==> src/rtl/seg_scan_mux.sv <==
// seg_scan_mux: multiplexed LED display driver.
// Scans NUM_DIGITS digits one slot at a time. Each digit shows either a decoded
// hex nibble (with optional decimal point) or a raw segment pattern, and can be
// blanked. Brightness comes from the on-window at the start of each slot.
// Display contents are double-buffered: loads land in a staging set that is
// copied to the active set only at a frame boundary, so a frame never tears.
module seg_scan_mux #(
    parameter int NUM_DIGITS       = 3,
    parameter int NUM_SEGS         = 8,
    parameter int SCAN_BITS        = 18,
    parameter int BRIGHT_BITS      = 4,
    parameter int DIGIT_ACTIVE_LOW = 1,
    parameter int SEG_ACTIVE_LOW   = 0
) (
    input  logic                           clk,
    input  logic                           rst,
    input  logic                           load,
    input  logic [NUM_DIGITS*4-1:0]        data,
    input  logic [NUM_DIGITS*NUM_SEGS-1:0] raw_segs,
    input  logic [NUM_DIGITS-1:0]          raw,
    input  logic [NUM_DIGITS-1:0]          dp,
    input  logic [NUM_DIGITS-1:0]          blank,
    input  logic [BRIGHT_BITS-1:0]         bright,
    output logic                           pending,
    output logic                           frame_tick,
    output logic [NUM_DIGITS-1:0]          DIGIT,
    output logic [NUM_SEGS-1:0]            SEG
);

    localparam int IDX_W = $clog2(NUM_DIGITS);
    localparam logic [IDX_W-1:0] LAST_IDX = IDX_W'(NUM_DIGITS - 1);
    // Pin levels meaning "off", i.e. the polarity masks applied after all logic.
    localparam logic [NUM_DIGITS-1:0] DIGIT_OFF = (DIGIT_ACTIVE_LOW != 0) ? '1 : '0;
    localparam logic [NUM_SEGS-1:0]   SEG_OFF   = (SEG_ACTIVE_LOW != 0) ? '1 : '0;

    // Hex nibble to gfedcba segment pattern.
    function automatic logic [6:0] hex_font(input logic [3:0] nib);
        logic [6:0] f;
        f = 7'h00;
        case (nib)
            4'h0: f = 7'h3F;
            4'h1: f = 7'h06;
            4'h2: f = 7'h5B;
            4'h3: f = 7'h4F;
            4'h4: f = 7'h66;
            4'h5: f = 7'h6D;
            4'h6: f = 7'h7D;
            4'h7: f = 7'h07;
            4'h8: f = 7'h7F;
            4'h9: f = 7'h6F;
            4'hA: f = 7'h77;
            4'hB: f = 7'h7C;
            4'hC: f = 7'h39;
            4'hD: f = 7'h5E;
            4'hE: f = 7'h79;
            4'hF: f = 7'h71;
            default: f = 7'h00;
        endcase
        return f;
    endfunction

    logic [SCAN_BITS-1:0] cnt_reg;
    logic [IDX_W-1:0]     idx_reg;
    logic                 pending_reg;
    logic                 frame_tick_reg;

    logic [NUM_DIGITS*4-1:0]        act_data_reg,     stg_data_reg;
    logic [NUM_DIGITS*NUM_SEGS-1:0] act_raw_segs_reg, stg_raw_segs_reg;
    logic [NUM_DIGITS-1:0]          act_raw_reg,      stg_raw_reg;
    logic [NUM_DIGITS-1:0]          act_dp_reg,       stg_dp_reg;
    logic [NUM_DIGITS-1:0]          act_blank_reg,    stg_blank_reg;
    logic [BRIGHT_BITS-1:0]         act_bright_reg,   stg_bright_reg;

    logic [NUM_DIGITS-1:0] digit_reg, digit_next;
    logic [NUM_SEGS-1:0]   seg_reg,   seg_next;

    logic boundary;
    logic commit;

    // The last cycle of the last digit slot closes the frame.
    assign boundary = (cnt_reg == '1) && (idx_reg == LAST_IDX);
    // A load on the boundary itself is committed straight away.
    assign commit   = boundary && (pending_reg || load);

    // Scan counter and digit index; idx steps when the slot counter wraps.
    always_ff @(posedge clk) begin
        if (rst) begin
            cnt_reg        <= '0;
            idx_reg        <= '0;
            frame_tick_reg <= 1'b0;
        end else begin
            cnt_reg        <= cnt_reg + 1'b1;
            frame_tick_reg <= boundary;
            if (cnt_reg == '1) begin
                idx_reg <= (idx_reg == LAST_IDX) ? '0 : idx_reg + 1'b1;
            end
        end
    end

    // Staging set: latest load wins until the next boundary.
    always_ff @(posedge clk) begin
        if (rst) begin
            stg_data_reg     <= '0;
            stg_raw_segs_reg <= '0;
            stg_raw_reg      <= '0;
            stg_dp_reg       <= '0;
            stg_blank_reg    <= '1;
            stg_bright_reg   <= '1;
        end else if (load) begin
            stg_data_reg     <= data;
            stg_raw_segs_reg <= raw_segs;
            stg_raw_reg      <= raw;
            stg_dp_reg       <= dp;
            stg_blank_reg    <= blank;
            stg_bright_reg   <= bright;
        end
    end

    // Pending flag: set by a load, cleared by any boundary (which commits it).
    always_ff @(posedge clk) begin
        if (rst) begin
            pending_reg <= 1'b0;
        end else if (boundary) begin
            pending_reg <= 1'b0;
        end else if (load) begin
            pending_reg <= 1'b1;
        end
    end

    // Active set: copied from staging (or directly from the inputs) at a boundary.
    always_ff @(posedge clk) begin
        if (rst) begin
            act_data_reg     <= '0;
            act_raw_segs_reg <= '0;
            act_raw_reg      <= '0;
            act_dp_reg       <= '0;
            act_blank_reg    <= '1;
            act_bright_reg   <= '1;
        end else if (commit) begin
            act_data_reg     <= load ? data     : stg_data_reg;
            act_raw_segs_reg <= load ? raw_segs : stg_raw_segs_reg;
            act_raw_reg      <= load ? raw      : stg_raw_reg;
            act_dp_reg       <= load ? dp       : stg_dp_reg;
            act_blank_reg    <= load ? blank    : stg_blank_reg;
            act_bright_reg   <= load ? bright   : stg_bright_reg;
        end
    end

    // Per-digit segment pattern from the active set.
    logic [NUM_DIGITS-1:0][NUM_SEGS-1:0] pat;
    for (genvar gi = 0; gi < NUM_DIGITS; gi++) begin : g_pat
        logic [3:0] nib;
        assign nib     = act_data_reg[4*gi +: 4];
        assign pat[gi] = act_raw_reg[gi] ? act_raw_segs_reg[NUM_SEGS*gi +: NUM_SEGS]
                                         : NUM_SEGS'({act_dp_reg[gi], hex_font(nib)});
    end

    // Select the scanned digit and decide whether it is lit this cycle.
    always_comb begin
        logic [NUM_SEGS-1:0] sel_pat;
        logic                sel_blank;
        logic                digit_on;
        sel_pat   = '0;
        sel_blank = 1'b1;
        for (int i = 0; i < NUM_DIGITS; i++) begin
            if (idx_reg == IDX_W'(i)) begin
                sel_pat   = pat[i];
                sel_blank = act_blank_reg[i];
            end
        end
        // The top bits of the slot counter give the on-window; bright never
        // reaches 2^BRIGHT_BITS, so every slot ends with some dead time.
        digit_on   = (cnt_reg[SCAN_BITS-1 -: BRIGHT_BITS] < act_bright_reg) && !sel_blank;
        digit_next = digit_on ? (NUM_DIGITS'(1) << idx_reg) : '0;
        seg_next   = digit_on ? sel_pat : '0;
    end

    // Output registers, polarity applied before the flop so the pins are clean.
    always_ff @(posedge clk) begin
        if (rst) begin
            digit_reg <= DIGIT_OFF;
            seg_reg   <= SEG_OFF;
        end else begin
            digit_reg <= digit_next ^ DIGIT_OFF;
            seg_reg   <= seg_next ^ SEG_OFF;
        end
    end

    assign pending    = pending_reg;
    assign frame_tick = frame_tick_reg;
    assign DIGIT      = digit_reg;
    assign SEG        = seg_reg;

endmodule

==> config.mk <==
export PLATFORM = ihp-sg13g2
export DESIGN_NAME = seg_scan_mux
export DESIGN_NICKNAME = d
export VERILOG_FILES = /design/src/rtl/seg_scan_mux.sv
export SDC_FILE = /design/constraint.sdc
export NUM_CORES = 1
export LEC_CHECK = 0
export BUFFER_PORTS_ARGS = -buffer_cell sg13g2_buf_4
export CORE_ASPECT_RATIO = 1.2
export CORE_MARGIN = 22
export CORE_UTILIZATION = 55
export CTS_CLUSTER_DIAMETER = 40
export DETAILED_ROUTE_END_ITERATION = 7
export PLACE_DENSITY = 0.87
export SYNTH_ARGS = -nofsm -noshare
export SYNTH_HDL_FRONTEND = slang
export SYNTH_SLANG_ARGS = --single-unit
==> constraint.sdc <==
create_clock -name clk -period 2.2 [get_ports clk]
set_input_delay 0.33 -clock clk [delete_from_list [all_inputs] [get_ports clk]]
set_output_delay 0.33 -clock clk [all_outputs]
set_load 0.01 [all_outputs]
==> ihp-sg13g2_excerpts/config.mk <==
# Excerpt of ihp-sg13g2/config.mk
# The design's config.mk overrides what is set with ?=.
export DONT_USE_CELLS += \
sg13g2_lgcp_1 \
sg13g2_sighold \
sg13g2_slgcp_1 \
sg13g2_dfrbp_2
export IO_PLACER_V ?= Metal2
export IO_PLACER_H ?= Metal3
export MIN_ROUTING_LAYER    ?= Metal2
export MAX_ROUTING_LAYER    ?= Metal5
==> ihp-sg13g2_excerpts/tech.lef <==
# Excerpt of ihp-sg13g2/lef/sg13g2_tech.lef
LAYER Metal2
  TYPE ROUTING ;
  DIRECTION VERTICAL ;
  PITCH 0.48 ;
  WIDTH 0.20 ;
END Metal2
LAYER Metal3
  TYPE ROUTING ;
  DIRECTION HORIZONTAL ;
  PITCH 0.42 ;
  WIDTH 0.20 ;
END Metal3
LAYER Metal4
  TYPE ROUTING ;
  DIRECTION VERTICAL ;
  PITCH 0.48 ;
  WIDTH 0.20 ;
END Metal4
LAYER Metal5
  TYPE ROUTING ;
  DIRECTION HORIZONTAL ;
  PITCH 0.42 ;
  WIDTH 0.20 ;
END Metal5
# Excerpt of ihp-sg13g2/lef/sg13g2_stdcell.lef
SITE CoreSite
  CLASS CORE ;
  SIZE 0.48 BY 3.78 ;
END CoreSite
==> ihp-sg13g2_excerpts/setRC.tcl <==
# Excerpt of ihp-sg13g2/setRC.tcl
# kohm/um and pF/um, for estimates until the routed wires are extracted.
set_layer_rc -layer Metal2 -resistance 2.53519E-03 -capacitance 1.69121E-04
set_layer_rc -layer Metal3 -resistance 1.54329E-03 -capacitance 1.82832E-04
set_layer_rc -layer Metal4 -resistance 6.31424E-04 -capacitance 1.66454E-04
set_layer_rc -layer Metal5 -resistance 6.84051E-04 -capacitance 8.57431E-05
set_wire_rc -signal -resistance 2.07259E-03 -capacitance 1.73072E-04
set_wire_rc -clock -resistance 2.48603E-03 -capacitance 1.44812E-04
==> ihp-sg13g2_excerpts/cells.lib <==
/* Parts of the Liberty data used for synthesis and timing (excerpt, values as in the source). It
   holds, for a selection of cell families, the type with the most total area after synthesis of run
   1. It also covers part of the worst setup path after synthesis of run 1. Delay tables are given
   for some arcs of that path. Of an arc's conditions, only those that set its delay on the path are
   kept. Everything else is left out. */
/* ihp-sg13g2/lib/sg13g2_stdcell_typ_1p20V_25C.lib */
library (sg13g2_stdcell_typ_1p20V_25C) {
  delay_model : table_lookup;
  capacitive_load_unit (1,pf);
  leakage_power_unit : "1pW";
  time_unit : "1ns";
  voltage_unit : "1V";
  nom_temperature : 25;
  nom_voltage : 1.2;
  operating_conditions (sg13g2_stdcell_typ_1p20V_25C) {
    process : 1;
    temperature : 25;
    voltage : 1.2;
  }
  lu_table_template (TIMING_DELAY_7x7ds1) {
    variable_1 : input_net_transition;
    variable_2 : total_output_net_capacitance;
  }
  cell (sg13g2_a21oi_1) {
    area : 9.072;
    cell_leakage_power : 114.477;
    pin (Y) {
      direction : "output";
      function : "!((A1*A2)+B1)";
    }
    pin (A1) {
      direction : "input";
      capacitance : 0.00301392;
    }
    pin (A2) {
      direction : "input";
      capacitance : 0.00304949;
    }
    pin (B1) {
      direction : "input";
      capacitance : 0.00287829;
    }
  }
  cell (sg13g2_a221oi_1) {
    area : 14.5152;
    pin (Y) {
      direction : "output";
      function : "!((A1*A2)+(B1*B2)+C1)";
      timing () {
        related_pin : "A2";
        timing_sense : negative_unate;
        timing_type : combinational;
        when : "(A1 * B1 * !B2 * !C1)";
        cell_rise (TIMING_DELAY_7x7ds1) {
          index_1 ("0.0186, 0.0966, 0.174, 0.3294, 0.6408, 1.263, 2.5074");
          index_2 ("0.001, 0.0234, 0.039, 0.0648, 0.108, 0.18, 0.3");
          values ( \
            "0.118621, 0.318279, 0.455509, 0.682144, 1.06126, 1.69295, 2.74547", \
            "0.148888, 0.349803, 0.48724, 0.714417, 1.09371, 1.72585, 2.77782", \
            "0.16945, 0.373222, 0.510878, 0.738071, 1.11769, 1.74922, 2.80309", \
            "0.200227, 0.415539, 0.554807, 0.782205, 1.16219, 1.79458, 2.84683", \
            "0.241427, 0.486626, 0.633852, 0.867223, 1.24912, 1.88153, 2.93511", \
            "0.2868, 0.592015, 0.759565, 1.01333, 1.41199, 2.05194, 3.10514", \
            "0.339234, 0.742133, 0.949066, 1.24206, 1.68704, 2.36914, 3.44898" \
          );
        }
      }
    }
    pin (A1) {
      direction : "input";
      capacitance : 0.00296655;
    }
    pin (A2) {
      direction : "input";
      capacitance : 0.00300247;
    }
    pin (B1) {
      direction : "input";
      capacitance : 0.00292453;
    }
    pin (B2) {
      direction : "input";
      capacitance : 0.00302059;
    }
    pin (C1) {
      direction : "input";
      capacitance : 0.0028559;
    }
  }
  cell (sg13g2_and3_1) {
    area : 12.7008;
    pin (X) {
      direction : "output";
      function : "(A*B*C)";
      timing () {
        related_pin : "C";
        timing_sense : positive_unate;
        timing_type : combinational;
        cell_fall (TIMING_DELAY_7x7ds1) {
          index_1 ("0.0186, 0.0966, 0.174, 0.3294, 0.6408, 1.263, 2.5074");
          index_2 ("0.001, 0.0234, 0.039, 0.0648, 0.108, 0.18, 0.3");
          values ( \
            "0.0691248, 0.127808, 0.163167, 0.220994, 0.317289, 0.477243, 0.743771", \
            "0.107598, 0.167, 0.202496, 0.260353, 0.356611, 0.516647, 0.782975", \
            "0.133672, 0.194448, 0.230026, 0.287952, 0.384342, 0.544417, 0.810937", \
            "0.171955, 0.236009, 0.271603, 0.329525, 0.425936, 0.586035, 0.852555", \
            "0.224921, 0.29634, 0.33174, 0.389874, 0.486123, 0.646142, 0.912649", \
            "0.289271, 0.372907, 0.411, 0.468294, 0.564599, 0.724253, 0.990121", \
            "0.369636, 0.471019, 0.512221, 0.572568, 0.667637, 0.828499, 1.09372" \
          );
        }
      }
    }
    pin (A) {
      direction : "input";
      capacitance : 0.00253572;
    }
    pin (B) {
      direction : "input";
      capacitance : 0.00251441;
    }
    pin (C) {
      direction : "input";
      capacitance : 0.00252248;
    }
  }
  cell (sg13g2_buf_2) {
    area : 9.072;
    pin (X) {
      direction : "output";
      function : "A";
      timing () {
        related_pin : "A";
        timing_sense : positive_unate;
        timing_type : combinational;
        cell_rise (TIMING_DELAY_7x7ds1) {
          index_1 ("0.0186, 0.0966, 0.174, 0.3294, 0.6408, 1.263, 2.5074");
          index_2 ("0.001, 0.0468, 0.078, 0.1296, 0.216, 0.36, 0.6");
          values ( \
            "0.0560683, 0.126202, 0.169967, 0.241918, 0.362315, 0.562233, 0.895548", \
            "0.0935084, 0.164723, 0.20844, 0.280341, 0.400506, 0.601202, 0.934418", \
            "0.117733, 0.190429, 0.234213, 0.306203, 0.42641, 0.626761, 0.960431", \
            "0.152792, 0.229717, 0.272788, 0.344359, 0.46425, 0.664215, 0.997503", \
            "0.200937, 0.287749, 0.330368, 0.401223, 0.520785, 0.719891, 1.05289", \
            "0.26609, 0.368462, 0.411913, 0.48229, 0.601108, 0.800279, 1.13212", \
            "0.354724, 0.48041, 0.528316, 0.600564, 0.719995, 0.917843, 1.24889" \
          );
        }
      }
    }
    pin (A) {
      direction : "input";
      capacitance : 0.00261926;
    }
  }
  cell (sg13g2_dfrbpq_1) {
    area : 48.9888;
    cell_leakage_power : 510.516;
    pin (Q) {
      direction : "output";
      function : "IQ";
    }
    pin (CLK) {
      direction : "input";
      capacitance : 0.00276968;
    }
    pin (D) {
      direction : "input";
      capacitance : 0.00141962;
    }
    pin (RESET_B) {
      direction : "input";
      capacitance : 0.00508666;
    }
    ff (IQ,IQN) {
      clear : "RESET_B'";
      clocked_on : "CLK";
      next_state : "D";
    }
  }
  cell (sg13g2_nand2_1) {
    area : 7.2576;
    cell_leakage_power : 81.2456;
    pin (Y) {
      direction : "output";
      function : "!(A*B)";
    }
    pin (A) {
      direction : "input";
      capacitance : 0.00288593;
    }
    pin (B) {
      direction : "input";
      capacitance : 0.00297812;
    }
  }
}
Word-level counts from Yosys, hierarchy flattened:

Memory sizes are Yosys's and may differ from the RTL's. A register that Yosys moved wholly into a read port is not among the register bits.
Index checks and enable logic that the tools add are counted.
Widths: inputs -> output; s select.

* word-level logic and storage cells: 61
* ROM bits: 336
* memories kept: 3
* register bits: 131
* input bits: 52
* output and inout bits: 13

Memories
* (name not given): words 16, bits a word 7, read ports 1, clocked after memory_dff 1, write ports 0, RTL line 40 `case (nib)`
* (name not given): words 16, bits a word 7, read ports 1, clocked after memory_dff 1, write ports 0, RTL line 40
* (name not given): words 16, bits a word 7, read ports 1, clocked after memory_dff 1, write ports 0, RTL line 40

* mux-type cells: 23
* shift-type cells: 1
* reductions and logical operators: 8
* add/sub/neg operators: 2
* order comparisons: 1
* bitwise logic cells: 2
* equality and inequality tests: 3

Operator list (number)
* $mux 8: 6
* $mux 4: 7
* $mux 24: 1
* $add 18x1->18 const B: 1
* $eq 18x18->1 const B: 1
* $mux 12: 1
* $mux 3: 4
* $lt 4x4->1: 1
* $reduce_or 2->1: 2
* $logic_and 1x1->1: 3
* $mux 1: 3
* $not 3->3: 1
* $shl 1x2->3 const A: 1
* $add 2x1->2 const B: 1
* $eq 2x1->1 const B: 1
* $eq 2x2->1 const B: 1
* $logic_not 2->1: 1
* $mux 2: 1
* $logic_not 1->1: 1
* $logic_or 1x1->1: 1
* $not 1->1: 1

Longest topological paths before layout:

Gate-level depths: netlist of run 1.

* word-level depth: 8
* depth in mapped cells: 12
* gate-level depth less buffers: 8

Worst setup path before layout of run 1:

Ideal clock, no wire load.

* path type: input to register
* start: input port load
* end: register with a tool-made name
* library setup time: 138 ps
* stages on the path: 11
* setup slack: 637 ps
* buffers on the path: 5
* data arrival time: 1425 ps
* data required time: 2062 ps
* path through: buf_2 > or2_1 > buf_4 > and4_1 > buf_2 > and2_1 > buf_2 > buf_2 > nand3_1 > and3_1 > a221oi_1

RTL lines
* from (decl): RTL line 17 `input logic load,`

Worst setup path after layout of run 1:

* start: register cnt_reg[1]
* end: register act_raw_segs_reg[6]

* word-level cells in the longest chain between the ends: 3

Ends and longest elaborated chain
* from (decl): RTL line 62 `logic [SCAN_BITS-1:0] cnt_reg;`
* from (signal assigned): RTL line 92 `cnt_reg <= cnt_reg + 1'b1;`
* $eq 18x18->1: RTL line 81 `assign boundary = (cnt_reg == '1) && (idx_reg == LAST_IDX);`
* $logic_and 1x1->1: RTL line 81
* $logic_and 1x1->1: RTL line 83 `assign commit = boundary && (pending_reg || load);`
* to (signal assigned): RTL line 141 `act_raw_segs_reg <= load ? raw_segs : stg_raw_segs_reg;`
* to (decl): RTL line 68 `logic [NUM_DIGITS*NUM_SEGS-1:0] act_raw_segs_reg, stg_raw_segs_reg;`

Every way passes these cells.
A chain may end at the register's enable or synchronous reset.

Cells and area after synthesis of run 1, for the excerpt's cell types:

Instances and area
* dfrbpq_1: number 152, total area 7446.3 µm²
* a21oi_1: number 95, total area 861.8 µm²
* nand2_1: number 111, total area 805.6 µm²
* and3_1: number 24, total area 304.8 µm²
* a221oi_1: number 14, total area 203.2 µm²
* buf_2: number 16, total area 145.2 µm²
* other types (29): number 490, total area 4920.2 µm²
* all cells: number 902, total area 14687.1 µm²

Cell delays on the worst setup path before layout of run 1:

Ideal clock, no wire load.

* path type: input to register
* input arrival: 0.3300 ns

Arc by arc
* buf_2: arc A to X, edge in and out rise to rise, slew at the input 0.0000 ns, load capacitance 0.0277 pF, cell delay 0.0879 ns
* or2_1: arc B to X, edge in and out rise to rise, slew at the input 0.0665 ns, load capacitance 0.0039 pF, cell delay 0.0816 ns
* buf_4: arc A to X, edge in and out rise to rise, slew at the input 0.0281 ns, load capacitance 0.0144 pF, cell delay 0.0869 ns
* and4_1: arc C to X, edge in and out rise to rise, slew at the input 0.0322 ns, load capacitance 0.0027 pF, cell delay 0.1468 ns
* buf_2: arc A to X, edge in and out rise to rise, slew at the input 0.0381 ns, load capacitance 0.0273 pF, cell delay 0.1058 ns
* and2_1: arc B to X, edge in and out rise to rise, slew at the input 0.0666 ns, load capacitance 0.0027 pF, cell delay 0.0950 ns
* buf_2: arc A to X, edge in and out rise to rise, slew at the input 0.0290 ns, load capacitance 0.0194 pF, cell delay 0.0892 ns
* buf_2: arc A to X, edge in and out rise to rise, slew at the input 0.0510 ns, load capacitance 0.0291 pF, cell delay 0.1150 ns
* nand3_1: arc A to Y, edge in and out rise to fall, slew at the input 0.0704 ns, load capacitance 0.0025 pF, cell delay 0.0703 ns
* and3_1: arc C to X, edge in and out fall to fall, slew at the input 0.0546 ns, load capacitance 0.0030 pF, cell delay 0.0920 ns
* a221oi_1: arc A2 to Y, edge in and out fall to rise, slew at the input 0.0231 ns, load capacitance 0.0014 pF, cell delay 0.1240 ns

* data arrival time: 1.4245 ns
* data required time: 2.0617 ns
* setup slack: 0.6371 ns

==> results of run 1 <==
## worst max-delay path, delay by kind of cell (launching register included)
family / cells / cell delay [ns]
DFF: 1 / 0.23
buffers and inverters: 2 / 0.37
and+or+nand+nor: 6 / 1.22
## synth_stat cells
master / n / area share (%)
sg13g2_o21ai_1: 54 / 3.3
sg13g2_a21o_1: 8 / 0.69
sg13g2_nor3_1: 14 / 0.86
sg13g2_dfrbpq_1: 152 / 51
sg13g2_nor2b_1: 22 / 1.4
sg13g2_or3_1: 3 / 0.26
sg13g2_buf_1: 41 / 2.0
sg13g2_buf_4: 9 / 0.89
sg13g2_a21oi_1: 95 / 5.9
sg13g2_buf_2: 16 / 0.99
sg13g2_nor2b_2: 1 / 0.086
sg13g2_nand2b_1: 32 / 2.0
sg13g2_inv_2: 2 / 0.099
sg13g2_and3_1: 24 / 2.1
sg13g2_and4_1: 5 / 0.49
sg13g2_nand2_1: 111 / 5.5
sg13g2_nor3_2: 1 / 0.11
sg13g2_and2_1: 43 / 2.7
sg13g2_nor4_2: 2 / 0.30
sg13g2_nor2_1: 85 / 4.2
sg13g2_a221oi_1: 14 / 1.4
sg13g2_tiehi: 1 / 0.049
sg13g2_nand4_1: 11 / 0.82
sg13g2_xnor2_1: 11 / 1.1
sg13g2_a21oi_2: 1 / 0.099
sg13g2_xor2_1: 8 / 0.79
sg13g2_buf_8: 7 / 1.1
sg13g2_nor4_1: 6 / 0.44
sg13g2_mux2_1: 42 / 5.2
sg13g2_nand3_1: 23 / 1.4
sg13g2_or2_1: 7 / 0.43
sg13g2_a22oi_1: 13 / 0.96
sg13g2_nand3b_1: 6 / 0.52
sg13g2_or2_2: 1 / 0.074
sg13g2_inv_1: 31 / 1.1
## area by class of cell
cell class | instances | area share, %
inverter | 33 | 1.01
timing repair buffer | 146 | 8.51
clock buffer | 49 | 8.29
clock inverter | 8 | 0.240
sequential | 152 | 41.1
tie | 152 | 6.08
multi-input combinational | 643 | 34.8
## report_power, final
part | switching [W] | internal, W
clock | 0.000963 | 0.00216
combinational | 0.000155 | 0.000107
sequential | 0.0000145 | 0.00372
## path summary, 6_finish.rpt
kind	from	to	cells past startpoint	slack [ns]
setup reg to reg	cnt_reg[1]	act_raw_segs_reg[6]	8	0.27
hold / removal	data[10]	stg_data_reg[10]	3	0.19
setup / recovery	cnt_reg[1]	act_raw_segs_reg[6]	8	0.27
hold reg to reg	act_raw_segs_reg[3]	act_raw_segs_reg[3]	2	0.30
## per-layer routing
metal   vias up  track usage [%]  wire (µm)
Metal1     3575                -          -
Metal2     3148             24.4      15200
Metal3      264             12.9      11600
Metal4        0            0.222       1400
Metal5        -                0          0
## kinds of logic after synthesis
logic type | Yosys count | share of synthesized area [%]
and+or+nand+nor | 397 | 23.6
DFF | 152 | 50.7
AOI/OAI and AO/OA | 185 | 12.3
other | 1 | 0.0494
muxes | 42 | 5.19
buffers and inverters | 106 | 6.28
xor gates and xnor gates | 19 | 1.88
## through the flow
stage          setup WS [ns]  total power [W]
6_report               0.265          0.00713
4_1_cts                0.289          0.00713
3_5_place_dp           0.292          0.00402
5_1_grt                0.147          0.00730
2_1_floorplan          0.637          0.00392
3_3_place_gp           0.444          0.00401
==> reports/metrics.csv, run 1 <==
stage,metric,value,unit
outcome,status,finished with violations,
outcome,failed_checks,fanout limit,
floorplanning,design.die.area,43100,µm²
placed_design,gp_congestion,0.544,
detailed_routing,drt_pre_antenna_iters,5,
placed_design,place.detailed.instances,1126,
cells_and_area,layout.area.seq,7450,µm²
cells_and_area,postLayoutCoreUtil,68.6,%
worst_setup_path,timing.critical_path.from_type,flop,
worst_setup_path,critical_path.max_fanout,8,
floorplanning,well_tap_count,0,
sta,final.setup_skew,0.0118,ns
cells_and_area,multiInputGateArea,6310,µm²
global_route,largest_net_degree_at_the_start_of_global_routing,17,
placed_design,hpwl,21300,µm
detailed_routing,drt_wl_total,28200,µm
sta,period_share,87.9,%
sta,max-slew-margin-rel,82.8,%
synth,synthesis.instances,902,
detailed_routing,detail-route-antenna-nets,0,
floorplanning,die_extent_in_x,193,µm
clock_tree,clock_latency_reported_for_the_late_side_of_the_worst_skew_pair,0.37,ns
global_route,grt_first_pass_wirelength,44700,µm
worst_setup_path,critical_path.cell_chain,nand4_1 -> nor4_2 -> nor2b_2 -> and4_1 -> buf_1 -> buf_1 -> nand2_1 -> and3_1,
sta,worst_slew_pin_slew,0.432,ns
cells_and_area,synthToLayoutAreaGrowth,23.5,%
clock_tree,clock_tree.htree_level_count,5,
floorplanning,core_area,26400,µm²
detailed_routing,detailed_route_via_count,6987,
sta,finalHoldViolCount,0,
cells_and_area,design.final.nets,1229,
global_route,grt_usage,9.04,%
clock_tree,holdBufCountCts,0,
detailed_routing,vias_per_cell,5.91,
synth,yosys_warning_count,1,
synth,mappedNetlistArea,14700,µm²
synth,postSynthAreaPerCell,16.3,µm²
cells_and_area,most-common-layout-cells,"152 x sg13g2_dfrbpq_1, 152 x sg13g2_tiehi, 111 x sg13g2_nand2_1, 95 x sg13g2_a21oi_1, 85 x sg13g2_nor2_1",
synth,sequential_cell_area_fraction_in_the_yosys_report,50.7,%
pwr,p_leak,642,nW
global_route,number_of_antenna_violations_at_the_first_check_in_global_routing,0,
worst_setup_path,max_stage_delay,0.30,ns
synth,number_of_unique_standard_cell_types_used_by_synthesis,35,
detailed_routing,drt-initial-drc-count,431,
cells_and_area,drive_gt1_share,10.9,%
min_path,hold_path_class,input port to flop,
clock_tree,clkSlewWorstSetupHoldPaths,0.03,ns
worst_setup_path,cpMaxStageDelayCell,sg13g2_nand4_1,
detailed_routing,post-route-drc-count,0,
worst_setup_path,worst_ep_required,2.45,ns
clock_tree,ctsLongestPathBuffers,3,
placed_design,dpl_cell_area,16600,µm²
clock_tree,cts_resized,0,
sta,rsz0062_at_grt,no,
sta,report.final.slew_viol_count,0,
sta,period_needed,1.93,ns
global_route,gr-total-overflow,0,
worst_setup_path,arrival,2.19,ns
cells_and_area,layout.filler_cells,1213,
sta,setup_violations,0,
clock_tree,cts.root.buffer_cell,sg13g2_buf_8,
clock_tree,cts_tree,built,
pwr,worst_ir_drop_vdd,33.9,mV
placed_design,numPortBuffers,64,
floorplanning,top_level_ports,65,
worst_setup_path,cp-end-kind,flop,
worst_setup_path,crit_type,flop to flop,
sta,max_clock_freq,0.517,GHz
cells_and_area,post-route-cell-area,18100,µm²
clock_tree,cts_inserted_buffers,49,
job,timing.max_cap.violations,0,
clock_tree,cts_sinks,152,
cells_and_area,final_cells,1183,
worst_setup_path,worst_path_most_repeated_cell,sg13g2_buf_1,
cells_and_area,n_antenna_cell,0,
floorplanning,initial_core_util,55.6,%
floorplanning,placementRows,47,
sta,totalNegativeSetupSlack,0,ns
sta,hold_slack,0.189,ns
detailed_routing,post_drt_wl_per_cell,23.8,µm
pwr,power_density,393,nW/µm²
sta,pins_over_their_fanout_limit,1,
global_route,first_global_vias,6930,
clock_tree,cts_post_setup_buffers_inserted,0,
synth,ys_seq_elements,152,
floorplanning,die_h,223,µm
Power figures use the tool's default switching activity.
==> run 2: changes to the inputs <==
Settings changed: CORE_ASPECT_RATIO 1.2 to 1.4.
Clock period 2.2 ns to 2.4 ns, I/O delays scaled along.
==> run 2 against run 1 <==
The flow still finishes with violations (fanout limit); design area decreased by 0.25%; first-iteration DRC count decreased by 24%; total power shrank 8.4%; largest power group unchanged.
==> reports/metrics.csv, run 2 (synthesis results as in run 1) <==
stage,metric,value,unit,change
sta,max_clock_freq,0.501,GHz,-3.1%
worst_setup_path,worst_ep_required,2.64,ns,+0.19 ns
sta,worst_slew_pin_slew,0.405,ns,-0.0271 ns
clock_tree,clkSlewWorstSetupHoldPaths,0.02,ns,about the same
global_route,first_global_vias,6727,,-2.9%
min_path,hold_path_class,input port to flop,,
sta,totalNegativeSetupSlack,0,ns,unchanged
floorplanning,die_extent_in_x,182,µm,-5.7%
detailed_routing,detail-route-antenna-nets,0,,unchanged
sta,pins_over_their_fanout_limit,1,,unchanged
worst_setup_path,cp-end-kind,flop,,
placed_design,gp_congestion,0.542,,-0.35%
cells_and_area,drive_gt1_share,10.5,%,-0.38 points
pwr,power_density,361,nW/µm²,-8.2%
global_route,number_of_antenna_violations_at_the_first_check_in_global_routing,0,,unchanged
detailed_routing,post-route-drc-count,0,,unchanged
min_path,hold_path_startpoint,raw_segs[8],,
detailed_routing,vias_per_cell,5.88,,-0.45%
outcome,failed_checks,fanout limit,,
clock_tree,cts_inserted_buffers,49,,unchanged
worst_setup_path,crit_type,flop to flop,,
global_route,gr-total-overflow,0,,unchanged
cells_and_area,layout.filler_cells,1228,,+1.2%
pwr,p_leak,611,nW,-4.9%
cells_and_area,most-common-layout-cells,"152 x sg13g2_dfrbpq_1, 152 x sg13g2_tiehi, 111 x sg13g2_nand2_1, 95 x sg13g2_a21oi_1, 85 x sg13g2_nor2_1",,
detailed_routing,post_drt_wl_per_cell,23.1,µm,-3.1%
worst_setup_path,arrival,2.24,ns,+0.05 ns
worst_setup_path,timing.critical_path.from_type,flop,,
clock_tree,ctsLongestPathBuffers,3,,unchanged
floorplanning,die_h,237,µm,+6.4%
sta,final.setup_skew,0.0317,ns,+0.0199 ns
floorplanning,design.die.area,43200,µm²,+0.34%
cells_and_area,synthToLayoutAreaGrowth,23.2,%,
detailed_routing,drt_pre_antenna_iters,4,,-1
worst_setup_path,worst_setup_path_startpoint,cnt_reg[1],,
cells_and_area,design.final.nets,1224,,-0.41%
placed_design,hpwl,20700,µm,-2.7%
floorplanning,top_level_ports,65,,unchanged
clock_tree,clock_latency_reported_for_the_late_side_of_the_worst_skew_pair,0.38,ns,about the same
clock_tree,holdBufCountCts,0,,unchanged
cells_and_area,layout.area.seq,7450,µm²,unchanged
sta,period_share,83.2,%,-4.8 points
clock_tree,cts_resized,0,,unchanged
clock_tree,cts_post_setup_buffers_inserted,0,,unchanged
cells_and_area,multiInputGateArea,6310,µm²,unchanged
worst_setup_path,crit-reg2reg-launch,cnt_reg[1],,
detailed_routing,drt_wl_total,27200,µm,-3.5%
clock_tree,cts_tree,built,,
sta,finalHoldViolCount,0,,unchanged
outcome,status,finished with violations,,
global_route,grt_first_pass_wirelength,43500,µm,-2.6%
placed_design,numPortBuffers,64,,unchanged
clock_tree,clock_tree.htree_level_count,5,,unchanged
cells_and_area,n_antenna_cell,0,,unchanged
sta,hold_slack,0.254,ns,+0.0658 ns
global_route,grt_usage,8.66,%,-0.38 points
clock_tree,cts.root.buffer_cell,sg13g2_buf_8,,
worst_setup_path,timing.reg2reg.setup_slack,0.40,ns,+0.14 ns
global_route,largest_net_degree_at_the_start_of_global_routing,17,,unchanged
floorplanning,initial_core_util,56.4,%,+0.85 points
detailed_routing,drt-initial-drc-count,326,,-24%
sta,rsz0062_at_grt,no,,
sta,report.final.slew_viol_count,0,,unchanged
worst_setup_path,critical_path.max_fanout,7,,-1
sta,setup_violations,0,,unchanged
detailed_routing,detailed_route_via_count,6926,,-0.87%
sta,period_needed,2.00,ns,+0.0615 ns
sta,max-slew-margin-rel,83.8,%,+1.1 points
floorplanning,placementRows,50,,+6.4%
floorplanning,well_tap_count,0,,unchanged
clock_tree,cts_sinks,152,,unchanged
floorplanning,core_area,26000,µm²,-1.5%
job,timing.max_cap.violations,0,,unchanged
pwr,worst_ir_drop_vdd,4.39,mV,-87%
## run 2: through the flow
| step | utilization [%] | instances | setup WS (ns) | area [µm²] | total power [W] |
|---|---|---|---|---|---|
| 6_report | 69.5 | 1178 | 0.404 | 18100 | 0.00653 |
| 5_1_grt | 69.5 | 1178 | 0.231 | 18100 | 0.00670 |
| 4_1_cts | 69.5 | 1178 | 0.458 | 18100 | 0.00654 |
| 3_5_place_dp | 63.5 | 1121 | 0.486 | 16500 | 0.00368 |
| 3_3_place_gp | 63.5 | 1121 | 0.533 | 16500 | 0.00367 |
| 2_1_floorplan | - | 1053 | 0.807 | 15800 | 0.00359 |
## run 2: worst paths after layout
check,end,cells after the start
worst max-delay path,flop,7
worst min-delay path,stg_raw_segs_reg[8],4
worst max register to register,flop,7
worst min register to register,act_raw_segs_reg[2],2
## run 2: cell type report
class / instances / area share, %
clock buffer: 49 / 8.31
clock inverter: 8 / 0.241
inverter: 33 / 1.01
multi-input combinational: 643 / 34.9
sequential: 152 / 41.2
tie: 152 / 6.10
timing repair buffer: 141 / 8.28
## run 2: routing by layer
layer	vias to the layer above	wire length (µm)	track usage, %
Metal3	239	10700	11.9
Metal5	-	0	0
Metal2	3117	14900	24.1
Metal1	3570	-	-
Metal4	0	1470	0.244
## run 2: power by group
part	internal, W	total (W)	switching [W]
logic	0.0000978	0.000235	0.000137
clock network	0.00198	0.00287	0.000883
registers	0.00341	0.00342	0.0000125
total	0.00549	0.00653	0.00103
## run 2: critical path: stages, from the launching register on
cell	delay (ns)
sg13g2_dfrbpq_1	0.22
sg13g2_nand4_1	0.29
sg13g2_nor4_2	0.27
sg13g2_nor2b_2	0.19
sg13g2_nand4_1	0.37
sg13g2_buf_2	0.22
sg13g2_a221oi_1	0.17
sg13g2_mux2_1	0.12
==> run 3: changes to the inputs <==
Settings changed: ABC_AREA from default to 1, PLACE_DENSITY 0.87 to 0.88.
Clock period 2.4 ns to 1.9 ns, I/O delays scaled along.
==> run 3 against run 2 <==
The run ends with fanout limit, setup timing unresolved; worst hold slack worse by 0.18 ns; clock power is 28% higher; sequential share of layout area down 2.1 points; register-to-register slack worse by 1.0 ns; area after synthesis decreased by 9.4%; synthesized cell count is 5.5% lower; total power grew 28%; sequential power is 26% higher; combinational power rose by 36%; design area grew 5.4%; clock skew fell by 0.021 ns; non-clock buffer count rose by 103.
==> reports/metrics.csv, run 3 <==
stage,metric,value,unit,change
worst_setup_path,critical_path.max_fanout,7,,unchanged
global_route,number_of_antenna_violations_at_the_first_check_in_global_routing,0,,unchanged
worst_setup_path,worst_path_most_repeated_cell,sg13g2_nor2_2,,
global_route,gr-total-overflow,0,,unchanged
clock_tree,clock_tree.htree_level_count,5,,unchanged
clock_tree,cts.root.buffer_cell,sg13g2_buf_8,,
pwr,design_power_total,0.00833,W,+28%
detailed_routing,drt_wl_total,36600,µm,+35%
pwr,worst_ir_drop_vdd,6.12,mV,+39%
worst_setup_path,crit_type,flop to flop,,
global_route,largest_net_degree_at_the_start_of_global_routing,17,,unchanged
cells_and_area,n_antenna_cell,0,,unchanged
worst_setup_path,timing.critical_path.from_type,flop,,
detailed_routing,drt_pre_antenna_iters,7,,+3
floorplanning,top_level_ports,65,,unchanged
sta,period_share,134,%,+51 points
worst_setup_path,rr_worst_depth,17,,+10
sta,totalNegativeSetupSlack,-33.61,ns,-33.61 ns
synth,synthesis.instances,852,,-5.5%
placed_design,dpl_cell_area,15900,µm²,-3.8%
worst_setup_path,arrival,2.79,ns,+0.55 ns
detailed_routing,post-route-drc-count,0,,unchanged
cells_and_area,layout.cells.most_common,sg13g2_tiehi,,
outcome,status,finished with violations,,
synth,ys.flop_type,sg13g2_dfrbpq_1,,
min_path,hold_path_class,input port to flop,,
global_route,grt_usage,10.7,%,+2.0 points
sta,max_clock_freq,0.393,GHz,-22%
synth,synthTopCellsByCount,"152 x sg13g2_dfrbpq_1, 125 x sg13g2_nor2_1, 110 x sg13g2_nand2_1",,
job,timing.max_cap.violations,0,,unchanged
sta,pins_over_their_fanout_limit,1,,unchanged
global_route,grt_first_pass_wirelength,48100,µm,+10%
detailed_routing,post_drt_wl_per_cell,29.2,µm,+27%
synth,yosysTopAreaCell,sg13g2_dfrbpq_1,,
sta,max-slew-margin-rel,89.0,%,+5.2 points
worst_setup_path,timing.reg2reg.setup_slack,-0.65,ns,-1.05 ns
synth,ys_seq_elements,152,,unchanged
clock_tree,cts_tree,built,,
sta,rsz0062_at_grt,yes,,
synth,mappedNetlistArea,13300,µm²,-9.4%
floorplanning,placementRows,48,,-4.0%
floorplanning,die_h,228,µm,-3.9%
worst_setup_path,cp-end-kind,flop,,
cells_and_area,most-common-layout-cells,"152 x sg13g2_tiehi, 150 x sg13g2_dfrbpq_1, 126 x sg13g2_buf_1, 89 x sg13g2_nor2_1, 83 x sg13g2_nand2b_1",,
clock_tree,clock_latency_reported_for_the_late_side_of_the_worst_skew_pair,0.37,ns,about the same
outcome,failed_checks,"fanout limit, setup timing",,
detailed_routing,detail-route-antenna-nets,0,,unchanged
clock_tree,cts_inserted_buffers,49,,unchanged
sta,final.setup_skew,0.0111,ns,-0.0206 ns
detailed_routing,drt-initial-drc-count,668,,+100%
clock_tree,cts_sinks,152,,unchanged
global_route,first_global_vias,6896,,+2.5%
placed_design,hpwl,18000,µm,-13%
sta,hold_slack,0.0742,ns,-0.180 ns
floorplanning,die_extent_in_x,175,µm,-3.6%
floorplanning,initial_core_util,56.0,%,-0.44 points
worst_setup_path,cpMaxStageDelayCell,sg13g2_nand4_1,,
floorplanning,core_area,23800,µm²,-8.7%
worst_setup_path,worst_ep_required,2.14,ns,-0.50 ns
floorplanning,well_tap_count,0,,unchanged
detailed_routing,detailed_route_via_count,7661,,+11%
sta,setup_violations,74,,+74
synth,yosys_warning_count,1,,unchanged
sta,worst_slew_pin_slew,0.275,ns,-0.131 ns
min_path,timing.hold.worst_path_depth,2,,-2
worst_setup_path,max_stage_delay,0.24,ns,-0.13 ns
clock_tree,clkSlewWorstSetupHoldPaths,0.03,ns,about the same
worst_setup_path,critical_path.cell_chain,nand2_2 -> nor3_2 -> nand4_1 -> nor3_2 -> nand4_1 -> nor3_2 -> nand4_1 -> nor2_2 -> nand3_1 -> buf_8 -> buf_8 -> nand2b_1 -> nor2b_2 -> nand2_2 -> nor2_2 -> nor2_2 -> nor2_2,,
pwr,p_leak,484,nW,-21%
sta,period_needed,2.55,ns,+0.549 ns
synth,sequential_cell_area_fraction_in_the_yosys_report,56.0,%,+5.3 points
floorplanning,design.die.area,40000,µm²,-7.4%
placed_design,gp_congestion,0.498,,-8.0%
synth,netlist.area_leader.share,56.0,%,+5.3 points
worst_setup_path,crit-reg2reg-launch,cnt_reg[0],,
sta,worst_slack,-0.646,ns,-1.05 ns
synth,most_frequently_used_cell_type_in_the_post_synthesis_netlist,sg13g2_dfrbpq_1,,
worst_setup_path,worst_setup_path_startpoint,cnt_reg[0],,
cells_and_area,drive_gt1_share,25.1,%,+15 points
cells_and_area,synthToLayoutAreaGrowth,43.2,%,
sta,report.final.slew_viol_count,0,,unchanged
sta,finalHoldViolCount,0,,unchanged
synth,postSynthAreaPerCell,15.6,µm²,-4.1%
cells_and_area,post-route-cell-area,19100,µm²,+5.4%
clock_tree,ctsLongestPathBuffers,3,,unchanged
synth,netlist_top_cells_area,"sg13g2_dfrbpq_1 56%, sg13g2_nor2_1 6.8%, sg13g2_nand2_1 6.0%",,
cells_and_area,design.final.nets,1302,,+6.4%
placed_design,numPortBuffers,64,,unchanged
synth,number_of_unique_standard_cell_types_used_by_synthesis,27,,-23%
placed_design,dpl_worst_slack,-0.323,ns,-0.809 ns
detailed_routing,vias_per_cell,6.10,,+3.7%
pwr,power_density,437,nW/µm²,+21%
-- run 3: area by class of cell --
cell class,count,area (µm²)
Clock inverter,8,43.5
Tie cell,152,1100
Timing Repair Buffer,244,3050
Inverter,72,484
Sequential cell,152,7450
Fill cell,793,4720
Multi-Input combinational cell,579,5420
Clock buffer,49,1500
-- run 3: cell families (layout without fill, tap and decap cells) --
group / after synthesis / after routing / share of synthesized area, %
and+or+nand+nor: 437 / 437 / 27.2
AOI/OAI and AO/OA: 142 / 142 / 10.4
other: 1 / 152 / 0.0545
DFF: 152 / 152 / 56.0
buffers and inverters: 120 / 373 / 6.34
-- run 3: timing repair --
| action | in CTS | in global routing |
|---|---|---|
| resized for setup | 111 | 64 |
| setup endpoints to repair | 61 | 76 |
| pin swaps | 42 | 47 |
| hold buffers | 0 | 0 |
| endpoints found under the hold margin | 0 | 0 |
| setup buffers | 55 | 26 |
-- run 3: worst min-delay path by stage --
stage,from,to,slack (ns)
after CTS,rst,stg_data_reg[10],0.06
after detailed placement,act_raw_segs_reg[17],act_raw_segs_reg[17],0.29
after global placement,act_raw_segs_reg[16],act_raw_segs_reg[16],0.28
after floorplan,cnt_reg[0],cnt_reg[0],0.25
final,rst,stg_data_reg[10],0.07
after global routing,rst,stg_data_reg[10],0.05
-- run 3: power breakdown --
group          switching, W  internal, W
Sequential        0.0000124      0.00431
Combinational      0.000193     0.000125
Clock               0.00117      0.00251
Total               0.00138      0.00695
-- run 3: critical path, delay by kind of cell, from the launching register on --
| kind | cells | cell delay [ns] |
|---|---|---|
| buffers and inverters | 2 | 0.21 |
| and+or+nand+nor | 15 | 2.01 |
| DFF | 1 | 0.18 |
-- run 3: layer usage --
layer	global-route usage (%)	wire length, µm	vias up	share of wire (%)
Metal5	0	7	-	0.019
Metal4	1.32	4710	2	13
Metal3	12.7	12100	636	33
Metal2	31.4	19800	3518	54
Metal1	-	-	3505	-
-- run 3: through the flow --
step / utilization [%] / cells
floorplan: - / 1003
global placement: 66.9 / 1136
detailed placement: 66.9 / 1136
CTS: 78.4 / 1243
global route: 80.2 / 1256
finish: 80.2 / 1256
